**config.mk**
```make
export PLATFORM = asap7
export DESIGN_NAME = prio_encoder_irq
export DESIGN_NICKNAME = d
export VERILOG_FILES = /design/src/rtl/prio_encoder_pkg.sv /design/src/rtl/prio_enc_comb.sv /design/src/rtl/prio_encoder_irq.sv
export SDC_FILE = /design/constraint.sdc
export NUM_CORES = 1
export LEC_CHECK = 0
export BUFFER_PORTS_ARGS = -buffer_cell BUFx2_ASAP7_75t_R
export CAP_MARGIN = 10
export CORE_ASPECT_RATIO = 1.2
export CORE_MARGIN = 1.5
export CORE_UTILIZATION = 40
export CORNER = BC
export DETAILED_ROUTE_END_ITERATION = 8
export SETUP_SLACK_MARGIN = 50.0
export SYNTH_ARGS = -nofsm -noshare
export SYNTH_HDL_FRONTEND = slang
export SYNTH_SLANG_ARGS = --single-unit
export TNS_END_PERCENT = 20
```
**constraint.sdc**
```tcl
# times in ps, capacitances in fF
create_clock -name clk -period 430 [get_ports clk]
set_input_delay 43 -clock clk [delete_from_list [all_inputs] [get_ports clk]]
set_output_delay 43 -clock clk [all_outputs]
set_load 2 [all_outputs]
```
**src/rtl/prio_encoder_pkg.sv**
```systemverilog
// Shared helpers for the registered priority encoder: width calculation,
// active-low code inversion and the idle code.
package prio_encoder_pkg;

    localparam int unsigned CODE_MAX_W = 32;

    // All-ones code driven on dout when no grant is valid
    localparam logic [CODE_MAX_W-1:0] IDLE_CODE = '1;

    // ceil(log2(n)) but never below 1, so a 2-channel encoder still has a code bit
    function automatic int unsigned clog2_min1(input int unsigned n);
        int unsigned w;
        w = 1;
        for (int unsigned i = 1; i < 32; i++) begin
            if ((33'd1 << i) < 33'(n)) begin
                w = i + 1;
            end
        end
        return w;
    endfunction

    // Channel index to active-low code
    function automatic logic [CODE_MAX_W-1:0] inv_code(input logic [CODE_MAX_W-1:0] idx);
        return ~idx;
    endfunction

endpackage

```
**src/rtl/prio_enc_comb.sv**
```systemverilog
// Combinational priority encoder: highest set bit of the pending vector.
module prio_enc_comb
    import prio_encoder_pkg::*;
#(
    parameter  int unsigned N = 8,
    localparam int unsigned W = clog2_min1(N)
) (
    input  logic [N-1:0] pend,
    output logic [W-1:0] idx,
    output logic         any
);

    // Scan upward so the highest pending index is the last one written
    always_comb begin
        idx = '0;
        any = |pend;
        for (int unsigned i = 0; i < N; i++) begin
            if (pend[i]) begin
                idx = W'(i);
            end
        end
    end

endmodule

```
**src/rtl/prio_encoder_irq.sv**
```systemverilog
// Registered N-channel active-low priority encoder with pending capture and
// one-cycle ack retirement; ex_out/s_out keep 74148 cascade semantics.
// Define PRIO_ENCODER_IRQ_EDGE_EN to capture requests on falling edges of din
// instead of on level.
module prio_encoder_irq
    import prio_encoder_pkg::*;
#(
    parameter  int unsigned N = 8,
    localparam int unsigned W = clog2_min1(N)
) (
    input  logic         clk,
    input  logic         rst,
    input  logic [N-1:0] din,
    input  logic         select,
    input  logic         ack,
    output logic [W-1:0] dout,
    output logic         ex_out,
    output logic         s_out
);

    logic [N-1:0] pend;
    logic [N-1:0] pend_next;
    logic [N-1:0] set_mask;
    logic [N-1:0] clr_mask;
    logic [W-1:0] shown;
    logic [W-1:0] idx;
    logic         any;
    logic         ack_ok;

    // Ack retires the channel currently presented; only meaningful while enabled
    assign shown    = ~dout;
    assign ack_ok   = ack && !ex_out && !select;
    assign clr_mask = ack_ok ? (N'(1) << shown) : '0;

`ifdef PRIO_ENCODER_IRQ_EDGE_EN
    logic [N-1:0] hist;

    // Previous din sample for falling-edge detection
    always_ff @(posedge clk) begin
        if (rst) begin
            hist <= '1;
        end else begin
            hist <= din;
        end
    end

    assign set_mask = hist & ~din;
`else
    assign set_mask = ~din;
`endif

    // Set beats clear when a channel is requested and retired in the same cycle
    assign pend_next = (pend & ~clr_mask) | set_mask;

    prio_enc_comb #(.N(N)) u_enc (
        .pend (pend_next),
        .idx  (idx),
        .any  (any)
    );

    // Pending state and outputs, both derived from pend_next
    always_ff @(posedge clk) begin
        if (rst) begin
            pend   <= '0;
            dout   <= W'(IDLE_CODE);
            ex_out <= 1'b1;
            s_out  <= 1'b1;
        end else begin
            pend <= pend_next;
            if (select) begin
                dout   <= W'(IDLE_CODE);
                ex_out <= 1'b1;
                s_out  <= 1'b1;
            end else if (any) begin
                dout   <= W'(inv_code(CODE_MAX_W'(idx)));
                ex_out <= 1'b0;
                s_out  <= 1'b1;
            end else begin
                dout   <= W'(IDLE_CODE);
                ex_out <= 1'b1;
                s_out  <= 1'b0;
            end
        end
    end

endmodule

```
# Yosys cells after proc, flatten, opt, wreduce, memory -nomap -nowiden
# Cells that the tools add are included.
dict set report classes {
  n_shift 1
  muxes 10
  bitwise_logic 7
  n_reduce_logical 7
}
# op count
set op_table {}
lappend op_table {{$not 8->8} 2}
lappend op_table {{$mux 3} 4}
lappend op_table {{$and 8x8->8} 1}
lappend op_table {{$mux 8} 1}
lappend op_table {{$or 8x8->8} 1}
lappend op_table {{$reduce_or 8->1} 1}
lappend op_table {{$shl 1x3->8 const A} 1}
lappend op_table {{$not 3->3} 2}
lappend op_table {{$mux 2} 2}
lappend op_table {{$mux 1} 3}
lappend op_table {{$reduce_or 3->1} 1}
lappend op_table {{$logic_and 1x1->1} 2}
lappend op_table {{$logic_not 1->1} 2}
lappend op_table {{$reduce_or 2->1} 1}
lappend op_table {{$not 1->1} 1}
dict set report totals {
  reg_bits 13
  out_inout_bits 5
  elab_cells 29
}

# Logic depth before layout (Yosys ltp)
# Gate-level depths: netlist of the first run.
dict set report logic_depth {
  depth_word 15
  depth_mapped 6
  depth_no_buf 6
}

# Cells and area by module
# From an unflattened synthesis of the first run, not the netlist that was laid out.
dict set report hier_totals {
  cells_unflattened 71
  hier_area_um2 9.783
}
# module instances cells_per_inst area_each_um2
set modules_own_cells {}
lappend modules_own_cells {prio_encoder_irq 1 61 8.865}
lappend modules_own_cells {prio_enc_comb 1 10 0.919}

# Worst setup path after synthesis of the first run
# No wires, ideal clock.
dict set report synth_path {
  path_type {register to register}
  startpoint {reg dout[1]}
  endpoint {reg dout[0]}
  setup_ps 15.0
  arrival_ps 160.5
  t_required_ps 415.0
  setup_slack_ps 254.5
  stages_incl_launch_ff 7
  synth_period_minus_slack_ps 175.5
  path_cell_list {DFFHQNx1 > INVx4 > AND4x2 > AO22x2 > AND5x1 > AO21x2 > AO21x2}
}
dict set report synth_via {
  elab_chain_cells 14
}
# element line_no
set synth_rtl {}
lappend synth_rtl {{start, declared} prio_encoder_irq.sv:16} ;# output logic [W-1:0] dout,
lappend synth_rtl {{start signal, assigned} prio_encoder_irq.sv:65} ;# dout <= W'(IDLE_CODE);
lappend synth_rtl {{start signal, assigned} prio_encoder_irq.sv:71} ;# dout <= W'(IDLE_CODE);
lappend synth_rtl {{start signal, assigned} prio_encoder_irq.sv:75} ;# dout <= W'(inv_code(CODE_MAX_W'(idx)));
lappend synth_rtl {{$not 3->3 *} prio_encoder_irq.sv:31} ;# assign shown = ~dout;
lappend synth_rtl {{$shl 1x3->8 *} prio_encoder_irq.sv:33} ;# assign clr_mask = ack_ok ? (N'(1) << shown) : '0;
lappend synth_rtl {{$mux 8 *} prio_encoder_irq.sv:33}
lappend synth_rtl {{$not 8->8 *} prio_encoder_irq.sv:53} ;# assign pend_next = (pend & ~clr_mask) | set_mask;
lappend synth_rtl {{$and 8x8->8 *} prio_encoder_irq.sv:53}
lappend synth_rtl {{$or 8x8->8 *} prio_encoder_irq.sv:53}
lappend synth_rtl {{$mux 1} prio_enc_comb.sv:18} ;# if (pend[i]) begin
lappend synth_rtl {{$mux 2 (2 in a row)} prio_enc_comb.sv:18}
lappend synth_rtl {{$mux 3 (4 in a row)} prio_enc_comb.sv:18}
lappend synth_rtl {{$not 3->3} prio_encoder_pkg.sv:24} ;# return ~idx;
# Every way passes the cells marked *; elsewhere a longest branch is shown, timed or not.
# A chain may end at the register's enable or synchronous reset.

# Worst setup path in the final report of the first run
dict set report layout_path {
  startpoint {reg dout[0]}
  endpoint {reg dout[0]}
}
# The elaborated chain is that of the path after synthesis.

==> metrics.txt, run 1 <==
# TYPE chip_impl_metric gauge
chip_impl_metric{name="io-pin-count",unit=""} 17
chip_impl_metric{name="grtUsageTotal",unit="%"} 3.827
chip_impl_metric{name="finClkSkew",unit="ps"} 1.655
chip_impl_info{name="min-delay-path-class",value="input port to register"} 1
chip_impl_metric{name="drt-pass1-iter-count",unit=""} 2
chip_impl_metric{name="clock_tree.buffer_depth",unit=""} 2
chip_impl_metric{name="place_congestion",unit=""} 0.4810
chip_impl_metric{name="ys_seq_area_share",unit="%"} 42.28
chip_impl_metric{name="layout-drive-gt1-share",unit="%"} 47.06
chip_impl_metric{name="start_util",unit="%"} 43.25
chip_impl_metric{name="dr.first_iter.drc_count",unit=""} 10
chip_impl_info{name="cts_root_cell",value="BUFx2"} 1
chip_impl_metric{name="die_x",unit="um"} 7.322
chip_impl_info{name="outcome",value="finished clean"} 1
chip_impl_metric{name="cts_htree_levels",unit=""} 1
chip_impl_metric{name="relSlewSlack",unit="%"} 83.63
chip_impl_metric{name="detailedPlacementHpwl",unit="um"} 142.3
chip_impl_metric{name="peakVddDrop",unit="V"} 0.002165
chip_impl_metric{name="fp.dieArea",unit="sq um"} 59.94
chip_impl_metric{name="worst_hold_path.num_cells",unit=""} 2
chip_impl_metric{name="cts_hold_repair.buffers",unit=""} 0
chip_impl_metric{name="clock.fmax",unit="MHz"} 5579
chip_impl_metric{name="sequential_cell_area_in_the_final_layout",unit="sq um"} 3.791
chip_impl_metric{name="timing.setup.tns",unit="ps"} 0
chip_impl_metric{name="number_of_global_route_vias_before_repair",unit=""} 639
chip_impl_metric{name="postSynthAreaPerCell",unit="sq um"} 0.1338
chip_impl_info{name="netlist.top_cell.by_area",value="DFFHQNx1"} 1
chip_impl_metric{name="syn2layout_area_growth",unit="%"} 26.17
chip_impl_info{name="worst_setup_path_start_kind",value="register"} 1
chip_impl_metric{name="die_h",unit="um"} 8.186
chip_impl_metric{name="timing.critical_path.fanout_max",unit=""} 5
chip_impl_metric{name="drv_slew",unit=""} 0
chip_impl_metric{name="multi_input_area",unit="sq um"} 4.593
chip_impl_info{name="critical_path.endpoint_type",value="register"} 1
chip_impl_metric{name="route.detailed.wl_per_inst",unit="um"} 1.463
chip_impl_metric{name="r2r_cells",unit=""} 6
chip_impl_metric{name="yosysUniqueCellTypes",unit=""} 22
chip_impl_metric{name="standard_cell_rows",unit=""} 18
chip_impl_info{name="setup_repair_after_global_routing_missed_its_margin",value="no"} 1
chip_impl_info{name="tritoncts",value="built"} 1
chip_impl_metric{name="synth_simple_gate_area_share",unit="%"} 29.92
chip_impl_metric{name="power.static_leakage",unit="nW"} 6.281
chip_impl_metric{name="routed_wirelength",unit="um"} 177
chip_impl_info{name="critical_path_start_end_classification",value="register to register"} 1
chip_impl_metric{name="floorplan.core_area",unit="sq um"} 20.73
chip_impl_metric{name="antennaDiodeCount",unit=""} 0
chip_impl_metric{name="worst_pin_slew",unit="ps"} 52.39
chip_impl_metric{name="timing.max_cap.violations",unit=""} 0
chip_impl_metric{name="report.final.hold_viol_count",unit=""} 0
chip_impl_metric{name="post-route-min-period",unit="ps"} 179.2
chip_impl_metric{name="placement.io_buffers",unit=""} 16
chip_impl_metric{name="n_fill_cell",unit=""} 120
chip_impl_metric{name="cp.arrival",unit="ps"} 204
chip_impl_metric{name="worstPathRequired",unit="ps"} 455
chip_impl_metric{name="finalCritPeriodShare",unit="%"} 41.68
chip_impl_info{name="synth_comb_area_leader",value="simple AND/OR/NAND/NOR gates"} 1
chip_impl_metric{name="clkSlewWorstSetupHoldPaths",unit="ps"} 17
chip_impl_metric{name="worst_skew_pair.late_latency",unit="ps"} 30
chip_impl_metric{name="post_synth_inst_count",unit=""} 67
chip_impl_metric{name="grt_start_max_net_pins",unit=""} 10
chip_impl_metric{name="drc",unit=""} 0
chip_impl_metric{name="count_of_synthesis_stage_warnings_from_yosys",unit=""} 1
chip_impl_metric{name="synth_area",unit="sq um"} 8.967
chip_impl_metric{name="syn_nets",unit=""} 79
chip_impl_metric{name="finalSetupViolCount",unit=""} 0
chip_impl_metric{name="area_fraction_in_compound_gates_after_synthesis",unit="%"} 21.30
chip_impl_metric{name="detail_route.vias_per_cell",unit=""} 5.463
chip_impl_metric{name="post_synth_fa_ha_maj_area_fraction",unit="%"} 0
chip_impl_info{name="ys_top_cells_by_area",value="DFFHQNx1 (42%), AO22x2 (8.1%), AND3x1 (6.8%)"} 1
chip_impl_metric{name="cts_setup_buffers",unit=""} 0
chip_impl_metric{name="route.vias.total",unit=""} 661
chip_impl_metric{name="cts-buffers-inserted",unit=""} 3
chip_impl_metric{name="design_power_total",unit="mW"} 0.09309
chip_impl_metric{name="post_cts_resized",unit=""} 0
chip_impl_metric{name="final_nets",unit=""} 98
chip_impl_metric{name="pwr_density_cell",unit="nW/um^2"} 8228
chip_impl_metric{name="post_route_ant_nets",unit=""} 0
chip_impl_metric{name="postSynthRegisterBits",unit=""} 13
chip_impl_metric{name="synthXorXnorAreaFrac",unit="%"} 0
chip_impl_metric{name="synthDominantCellAreaShare",unit="%"} 42.28
chip_impl_metric{name="overflow",unit=""} 0
chip_impl_metric{name="clock_sinks",unit=""} 13
chip_impl_metric{name="grt_pass1_wl",unit="um"} 281
## worst paths after layout
path | from | end | slack [ps]
setup / recovery | dout[0] | dout[0] | 251
hold / removal | din[0] | pend[0] | 18
setup reg to reg | dout[0] | dout[0] | 251
hold reg to reg | pend[0] | pend[0] | 44
## cells in the final DEF, fill, tap and decap left out
master	synthesis	routed
AND4x2	3	3
AND2x2	2	2
AND4x1	2	2
AND3x1	7	7
AOI22x1	1	1
AO21x1	4	4
NOR2x1	7	7
AO21x2	2	2
BUFx2	1	20
INVx3	2	2
DFFHQNx1	13	13
INVx4	1	1
NAND2x1	4	4
OR2x2	3	3
INVx1	3	3
INVx2	1	1
AND5x1	1	1
AO22x2	5	5
OA21x2	1	1
AOI21x1	1	1
AO22x1	2	2
## worst max-delay path: stages (launching register included)
cell	delay [ps]
DFFHQNx1	54
INVx3	15
AND3x1	19
AO22x2	21
AND5x1	33
AO21x2	18
AO21x2	12
## per-layer routing
metal / global-route usage, % / share of wire [%] / up-vias / wire length [um]
M1: - / - / 271 / -
M2: 7.707 / 41 / 353 / 73
M3: 7.065 / 46 / 26 / 81
M4: 2.221 / 6.8 / 11 / 12
M5: 1.939 / 5.1 / 0 / 9
M6: 0 / 0 / 0 / 0
M7: 0 / 0 / - / 0
## cell usage after synthesis
library cell	count
AND5x1	1
AND2x2	2
INVx3	2
AND4x1	2
DFFHQNx1	13
BUFx2	1
BUFx3	1
AO22x1	2
AO21x2	2
NAND2x1	4
AND3x1	7
INVx1	3
NOR2x1	7
OA21x2	1
AOI22x1	1
AO22x2	5
AO21x1	4
OR2x2	3
AOI21x1	1
AND4x2	3
INVx2	1
INVx4	1
## where the power goes
part           switching (mW)  total [mW]  internal, mW
Combinational         0.00831      0.0164       0.00806
Clock                  0.0146      0.0269        0.0124
Sequential            0.00215      0.0498        0.0476
## state kept, by name (all words and copies together), names as in the netlist
signal and flops:
dout 3, ex_out 1, pend 8, s_out 1
## area by class of cell
type / count / area share (%)
timing repair buffer: 16 / 10.31
inverter: 7 / 3.737
tap: 36 / 9.278
multi-input combinational: 45 / 40.59
clock buffer: 4 / 2.577
sequential: 13 / 33.51
## cells by family (layout without fill, tap and decap cells)
family | count (synthesis) | after routing
AOI/OAI and AO/OA | 16 | 16
buffers and inverters | 9 | 27
DFF | 13 | 13
and+or+nand+nor | 29 | 29
## metrics by stage
step	cell area [sq um]	worst slack, ps	hold WS, ps	utilization, %	instances
final	11.31	250.8	18.24	54.57	121
after global routing	11.31	247.6	16.47	54.57	121
after CTS	11.31	251.5	17.72	54.57	121
after detailed placement	11.02	236.6	44.31	53.16	117
after global placement	11.02	237.6	44.22	53.16	117
after floorplan	8.967	254.5	38.93	-	67
No activity file was read; power rests on OpenSTA's default activity.
==> inputs of run 2 (changes only) <==
==> constraint.sdc (replaced) <==
# times in ps, capacitances in fF
create_clock -name clk -period 180 [get_ports clk]
set_input_delay 18 -clock clk [delete_from_list [all_inputs] [get_ports clk]]
set_output_delay 18 -clock clk [all_outputs]
set_load 2 [all_outputs]
==> run 2 against run 1 <==
  * Clock power grew 140%
  * Maximum frequency rose by 4.5%
  * Non-clock buffer count is 11 higher
  * Largest power group unchanged
  * Sequential share of layout area shrank 3.0 points
  * Core utilization increased by 5.6 points
  * Highest routed layer unchanged
  * Setup slack worse by 240 ps
  * Critical path depth stayed put
  * Cell area grew 10%
  * First-iteration DRC count decreased by 40%
  * Register-to-register slack worse by 240 ps
==> metrics.txt, run 2 (synthesis results as in run 1) <==
# TYPE chip_impl_metric gauge
chip_impl_metric{name="pwr_density_cell",unit="nW/um^2"} 18680
chip_impl_info{name="largest_register",value="pend"} 1
chip_impl_metric{name="drt-pass1-iter-count",unit=""} 2
chip_impl_metric{name="timing.critical_path.fanout_max",unit=""} 3
chip_impl_metric{name="worst_skew_pair.late_latency",unit="ps"} 31
chip_impl_metric{name="clock_sinks",unit=""} 13
chip_impl_metric{name="final_nets",unit=""} 109
chip_impl_metric{name="die_x",unit="um"} 7.322
chip_impl_metric{name="worst_pin_slew",unit="ps"} 36.08
chip_impl_metric{name="reg2reg_setup_slack",unit="ps"} 9
chip_impl_metric{name="syn2layout_area_growth",unit="%"} 39.02
chip_impl_metric{name="io-pin-count",unit=""} 17
chip_impl_info{name="hold_path_end",value="pend[0]"} 1
chip_impl_info{name="critPathTopFamily",value="simple AND/OR/NAND/NOR gates"} 1
chip_impl_metric{name="finalCritPeriodShare",unit="%"} 95.26
chip_impl_metric{name="place_area",unit="sq um"} 11.91
chip_impl_metric{name="post-route-min-period",unit="ps"} 171.5
chip_impl_metric{name="routed_wirelength",unit="um"} 179
chip_impl_metric{name="drv_slew",unit=""} 0
chip_impl_metric{name="relSlewSlack",unit="%"} 88.72
chip_impl_info{name="outcome",value="finished clean"} 1
chip_impl_metric{name="detail_route.vias_per_cell",unit=""} 5.311
chip_impl_info{name="timing.hold.worst.start",value="rst"} 1
chip_impl_metric{name="finish.utilization",unit="%"} 60.13
chip_impl_metric{name="final_cell_count_without_fillers",unit=""} 132
chip_impl_metric{name="clock_tree.buffer_depth",unit=""} 2
chip_impl_metric{name="placement.io_buffers",unit=""} 16
chip_impl_metric{name="peakVddDrop",unit="V"} 0.005078
chip_impl_metric{name="flip_flop_count_of_the_largest_register_all_copies_and_words_added",unit=""} 8
chip_impl_metric{name="overflow",unit=""} 0
chip_impl_info{name="reg2reg_from",value="dout[1]"} 1
chip_impl_metric{name="multi_input_area",unit="sq um"} 4.782
chip_impl_metric{name="power.static_leakage",unit="nW"} 7.090
chip_impl_info{name="setup_repair_after_global_routing_missed_its_margin",value="yes"} 1
chip_impl_metric{name="grtUsageTotal",unit="%"} 3.963
chip_impl_metric{name="cp.arrival",unit="ps"} 195
chip_impl_metric{name="start_util",unit="%"} 43.25
chip_impl_metric{name="worstPathRequired",unit="ps"} 204
chip_impl_metric{name="n_fill_cell",unit=""} 131
chip_impl_info{name="tritoncts",value="built"} 1
chip_impl_metric{name="route.detailed.wl_per_inst",unit="um"} 1.356
chip_impl_metric{name="global_route.usage.m4",unit="%"} 1.934
chip_impl_metric{name="cts-buffers-inserted",unit=""} 3
chip_impl_metric{name="fp.dieArea",unit="sq um"} 59.94
chip_impl_info{name="cts_root_cell",value="BUFx2"} 1
chip_impl_metric{name="dr.first_iter.drc_count",unit=""} 6
chip_impl_metric{name="die_h",unit="um"} 8.186
chip_impl_info{name="layout.cells.most_common_list",value="BUFx2 (21), DFFHQNx1 (12), BUFx3 (10)"} 1
chip_impl_info{name="busiest_layer",value="M2"} 1
chip_impl_metric{name="globalRoutem3Util",unit="%"} 7.792
chip_impl_metric{name="route.vias.total",unit=""} 701
chip_impl_metric{name="floorplan.core_area",unit="sq um"} 20.73
chip_impl_metric{name="post_route_ant_nets",unit=""} 0
chip_impl_metric{name="clkSlewWorstSetupHoldPaths",unit="ps"} 17
chip_impl_metric{name="standard_cell_rows",unit=""} 18
chip_impl_metric{name="worst_path_largest_cell_delay",unit="ps"} 48
chip_impl_metric{name="grt_start_max_net_pins",unit=""} 10
chip_impl_info{name="worstSetupStartpoint",value="dout[1]"} 1
chip_impl_metric{name="place_congestion",unit=""} 0.4901
chip_impl_metric{name="number_of_global_route_vias_before_repair",unit=""} 714
chip_impl_metric{name="final_area",unit="sq um"} 12.47
chip_impl_info{name="path_cells",value="INVx4 > AND4x2 > AO22x2 > AND5x2 > AO21x2 > AO21x2"} 1
chip_impl_metric{name="finalSetupViolCount",unit=""} 0
chip_impl_metric{name="place_inst",unit=""} 125
chip_impl_info{name="cpMostUsedCell",value="AO21x2"} 1
chip_impl_metric{name="drc",unit=""} 0
chip_impl_metric{name="timing.max_cap.violations",unit=""} 0
chip_impl_info{name="worst_r2r_endpoint",value="dout[0]"} 1
chip_impl_info{name="final_common_cell",value="BUFx2"} 1
chip_impl_metric{name="r2r_cells",unit=""} 6
chip_impl_metric{name="global_route.usage.m2",unit="%"} 8.056
chip_impl_info{name="reg.largest.list",value="pend x8, dout x3"} 1
chip_impl_metric{name="detailedPlacementHpwl",unit="um"} 151.5
chip_impl_metric{name="layout-drive-gt1-share",unit="%"} 56.25
chip_impl_metric{name="grt_pass1_wl",unit="um"} 296
chip_impl_info{name="worst_setup_path_start_kind",value="register"} 1
chip_impl_info{name="min-delay-path-class",value="input port to register"} 1
chip_impl_metric{name="finClkSkew",unit="ps"} 1.954
chip_impl_metric{name="finalHoldWorstSlack",unit="ps"} 4.603
chip_impl_metric{name="combined_buffer_and_inverter_count_along_the_critical_path",unit=""} 1
chip_impl_metric{name="sequential_cell_area_in_the_final_layout",unit="sq um"} 3.805
chip_impl_metric{name="timing.setup.tns",unit="ps"} 0
chip_impl_metric{name="clock.fmax",unit="MHz"} 5832
chip_impl_metric{name="worst_hold_path.num_cells",unit=""} 2
chip_impl_metric{name="cts_htree_levels",unit=""} 1
chip_impl_info{name="critical_path.endpoint_type",value="register"} 1
chip_impl_metric{name="antennaDiodeCount",unit=""} 0
chip_impl_metric{name="report.final.hold_viol_count",unit=""} 0
chip_impl_info{name="critical_path_start_end_classification",value="register to register"} 1
chip_impl_info{name="critical_path.slowest_cell",value="DFFHQNx1"} 1
run 2: timing repair:
item	4_1_cts	5_1_grt
resized for setup	0	1
cloned	0	0
setup buffers	2	0
endpoints found under the hold margin	1	0
endpoints found under the setup margin	7	12
hold buffers	1	0
pin swaps	2	2
run 2: worst register-to-register path, stage delays in order (launching register included):
cell      delay, ps
DFFHQNx1         48
INVx4             9
AND4x2           29
AO22x2           19
AND5x2           31
AO21x2           17
AO21x2           12
run 2: metrics by stage:
stage,setup WS [ps],power (mW)
after floorplan,6.082,0.1512
after global placement,3.870,0.1694
after detailed placement,3.542,0.1693
after CTS,8.247,0.2334
after global routing,5.446,0.2390
final,8.533,0.2329
run 2: worst max path at each step:
stage               endpoint  slack, ps  cells past startpoint
finish               dout[0]          9                      6
global route         dout[0]          5                      6
CTS                  dout[0]          8                      6
detailed placement   dout[0]          4                      6
global placement     dout[0]          4                      6
floorplan            dout[0]          6                      6
run 2: layout make-up:
cell class | count | area share [%]
tap | 36 | 8.421
clock buffer | 4 | 2.339
sequential | 13 | 30.53
timing repair buffer | 27 | 16.96
inverter | 7 | 3.392
multi-input combinational | 45 | 38.36
run 2: layer usage:
| layer | routed length [um] | vias to the layer above |
|---|---|---|
| M7 | 0 | - |
| M6 | 0 | 0 |
| M5 | 7 | 0 |
| M4 | 14 | 11 |
| M3 | 89 | 34 |
| M2 | 67 | 363 |
| M1 | - | 293 |
run 2: power by group:
part / total (mW) / switching (mW) / internal, mW
registers: 0.118 / 0.00436 / 0.114
logic: 0.0494 / 0.0229 / 0.0265
clock network: 0.0652 / 0.0356 / 0.0296
==> inputs of run 3 (changes only) <==
--- a/config.mk
+++ b/config.mk
@@ -7,11 +7,11 @@
 export LEC_CHECK = 0
 export BUFFER_PORTS_ARGS = -buffer_cell BUFx2_ASAP7_75t_R
 export CAP_MARGIN = 10
-export CORE_ASPECT_RATIO = 1.2
 export CORE_MARGIN = 1.5
-export CORE_UTILIZATION = 40
+export CORE_UTILIZATION = 51
 export CORNER = BC
 export DETAILED_ROUTE_END_ITERATION = 8
+export PLACE_DENSITY = 0.77
 export SETUP_SLACK_MARGIN = 50.0
 export SYNTH_ARGS = -nofsm -noshare
 export SYNTH_HDL_FRONTEND = slang
==> run 3 against run 2 <==
  * First-iteration DRC count rose by 120%
  * Power fell by 0.27%
  * Maximum frequency increased by 0.81%
  * Largest cell class unchanged
  * Sequential share of layout area up 0.96 points
  * Die area decreased by 14%
  * Highest routed layer unchanged
  * Hold slack better by 0.67 ps
==> metrics.txt, run 3 (synthesis results as in run 1) <==
# TYPE chip_impl_metric gauge
chip_impl_metric{name="global_route.usage.m4",unit="%"} 1.964
chip_impl_metric{name="grt_pass1_wl",unit="um"} 286
chip_impl_metric{name="worst_skew_pair.late_latency",unit="ps"} 31
chip_impl_metric{name="drv_slew",unit=""} 0
chip_impl_metric{name="detailedPlacementHpwl",unit="um"} 149
chip_impl_metric{name="worstPathRequired",unit="ps"} 205
chip_impl_metric{name="grt_start_max_net_pins",unit=""} 10
chip_impl_metric{name="clock_sinks",unit=""} 13
chip_impl_info{name="reg.largest.list",value="pend x8, dout x3"} 1
chip_impl_info{name="layout.cells.most_common_list",value="BUFx2 (21), DFFHQNx1 (11), BUFx3 (8)"} 1
chip_impl_info{name="outcome",value="finished clean"} 1
chip_impl_metric{name="drc",unit=""} 0
chip_impl_metric{name="timing.setup.tns",unit="ps"} 0
chip_impl_metric{name="sequential_cell_area_in_the_final_layout",unit="sq um"} 3.820
chip_impl_metric{name="reg2reg_setup_slack",unit="ps"} 10
chip_impl_info{name="worstSetupStartpoint",value="dout[0]"} 1
chip_impl_info{name="largest_register",value="pend"} 1
chip_impl_metric{name="grtUsageTotal",unit="%"} 4.705
chip_impl_metric{name="floorplan.core_area",unit="sq um"} 16.84
chip_impl_info{name="busiest_layer",value="M3"} 1
chip_impl_metric{name="worst_hold_path.num_cells",unit=""} 2
chip_impl_metric{name="place_congestion",unit=""} 0.4805
chip_impl_metric{name="io-pin-count",unit=""} 17
chip_impl_metric{name="finClkSkew",unit="ps"} 1.919
chip_impl_metric{name="cp.arrival",unit="ps"} 195
chip_impl_info{name="setup_repair_after_global_routing_missed_its_margin",value="yes"} 1
chip_impl_metric{name="number_of_global_route_vias_before_repair",unit=""} 686
chip_impl_metric{name="antennaDiodeCount",unit=""} 0
chip_impl_metric{name="n_fill_cell",unit=""} 110
chip_impl_metric{name="final_nets",unit=""} 107
chip_impl_metric{name="report.final.hold_viol_count",unit=""} 0
chip_impl_info{name="reg2reg_from",value="dout[0]"} 1
chip_impl_metric{name="die_h",unit="um"} 7.193
chip_impl_metric{name="clkSlewWorstSetupHoldPaths",unit="ps"} 18
chip_impl_metric{name="multi_input_area",unit="sq um"} 4.782
chip_impl_metric{name="globalRoutem3Util",unit="%"} 9.515
chip_impl_metric{name="drt-pass1-iter-count",unit=""} 2
chip_impl_metric{name="timing.critical_path.fanout_max",unit=""} 5
chip_impl_metric{name="worst_pin_slew",unit="ps"} 36.17
chip_impl_metric{name="peakVddDrop",unit="V"} 0.004657
chip_impl_metric{name="start_util",unit="%"} 53.25
chip_impl_metric{name="clock.fmax",unit="MHz"} 5879
chip_impl_metric{name="cts_htree_levels",unit=""} 1
chip_impl_metric{name="finalSetupViolCount",unit=""} 0
chip_impl_metric{name="fp.dieArea",unit="sq um"} 51.74
chip_impl_metric{name="global_route.usage.m2",unit="%"} 8.739
chip_impl_metric{name="flip_flop_count_of_the_largest_register_all_copies_and_words_added",unit=""} 8
chip_impl_metric{name="standard_cell_rows",unit=""} 15
chip_impl_metric{name="relSlewSlack",unit="%"} 88.70
chip_impl_metric{name="pwr_density_cell",unit="nW/um^2"} 19140
chip_impl_metric{name="timing.max_cap.violations",unit=""} 0
chip_impl_metric{name="die_x",unit="um"} 7.193
chip_impl_info{name="final_common_cell",value="BUFx2"} 1
chip_impl_metric{name="route.detailed.wl_per_inst",unit="um"} 1.468
chip_impl_info{name="critical_path_start_end_classification",value="register to register"} 1
chip_impl_info{name="cts_root_cell",value="BUFx2"} 1
chip_impl_metric{name="route.vias.total",unit=""} 695
chip_impl_metric{name="post_route_ant_nets",unit=""} 0
chip_impl_info{name="critical_path.endpoint_type",value="register"} 1
chip_impl_metric{name="place_area",unit="sq um"} 11.56
chip_impl_metric{name="syn2layout_area_growth",unit="%"} 35.28
chip_impl_metric{name="finalCritPeriodShare",unit="%"} 94.49
chip_impl_info{name="worst_setup_path_start_kind",value="register"} 1
chip_impl_info{name="critical_path.endpoint",value="dout[0]"} 1
chip_impl_metric{name="r2r_cells",unit=""} 6
chip_impl_info{name="worst_r2r_endpoint",value="dout[0]"} 1
chip_impl_metric{name="dr.first_iter.drc_count",unit=""} 13
chip_impl_metric{name="clock_tree.buffer_depth",unit=""} 2
chip_impl_info{name="tritoncts",value="built"} 1
chip_impl_metric{name="final_area",unit="sq um"} 12.13
chip_impl_metric{name="power.static_leakage",unit="nW"} 6.979
chip_impl_info{name="min-delay-path-class",value="input port to register"} 1
chip_impl_metric{name="post-route-min-period",unit="ps"} 170.1
chip_impl_metric{name="routed_wirelength",unit="um"} 182
chip_impl_metric{name="cts-buffers-inserted",unit=""} 3
chip_impl_metric{name="placement.io_buffers",unit=""} 16
chip_impl_metric{name="overflow",unit=""} 0
chip_impl_metric{name="detail_route.vias_per_cell",unit=""} 5.605
chip_impl_metric{name="layout-drive-gt1-share",unit="%"} 56.38
[run 3: cell types whose count changed in the layout (fill, tap and decap cells not counted)]
cell,previous run,this run
DFFHQNx2,1,2
BUFx3,10,8
DFFHQNx1,12,11
[run 3: final cells by class]
type	instances	area share (%)
Clock buffer	4	2.404
Inverter	7	3.486
Multi-Input combinational cell	45	39.42
Sequential cell	13	31.49
Tap cell	30	7.212
Timing Repair Buffer	25	15.99
[run 3: per-stage QoR]
| stage | utilization [%] | hold slack [ps] | cells | total power [mW] | setup WS, ps |
|---|---|---|---|---|---|
| 2_1_floorplan | - | 13.93 | 67 | 0.1512 | 6.082 |
| 3_3_place_gp | 68.66 | 28.82 | 117 | 0.1674 | 4.374 |
| 3_5_place_dp | 68.66 | 29.66 | 117 | 0.1680 | 3.050 |
| 4_1_cts | 72.03 | 5.154 | 124 | 0.2325 | 10.94 |
| 5_1_grt | 72.03 | 5.114 | 124 | 0.2379 | 7.303 |
| 6_report | 72.03 | 5.278 | 124 | 0.2322 | 9.910 |
[run 3: how the worst min path moves through the flow]
stage / from / end / slack [ps]
after floorplan: din[0] / pend[0] / 14
after global routing: rst / pend[0] / 5
after CTS: rst / pend[0] / 5
after global placement: din[0] / pend[0] / 29
final: rst / pend[0] / 5
after detailed placement: din[0] / pend[0] / 30
[run 3: critical path: stages (launching register included)]
cell	delay [ps]
DFFHQNx2	54
INVx3	13
AND3x1	19
AO22x2	17
AND4x2	29
AO21x2	18
AO21x2	12
[run 3: what timing repair did]
item	in CTS	in global routing
pin swaps	3	0
hold buffers	1	0
endpoints found under the hold margin	1	0
gates resized for setup	2	0
endpoints found under the setup margin	10	9
setup buffers	2	0
[run 3: power breakdown]
group / internal, mW / switching (mW)
Combinational: 0.0255 / 0.0221
Sequential: 0.114 / 0.00524
Clock: 0.0296 / 0.0358
Total: 0.169 / 0.0631
[run 3: routing by layer]
layer  wire length, um  vias to the layer above
M6                   0                        0
M7                   0                        -
M4                  13                        9
M3                  83                       36
M1                   -                      289
M5                   8                        0
M2                  77                      361
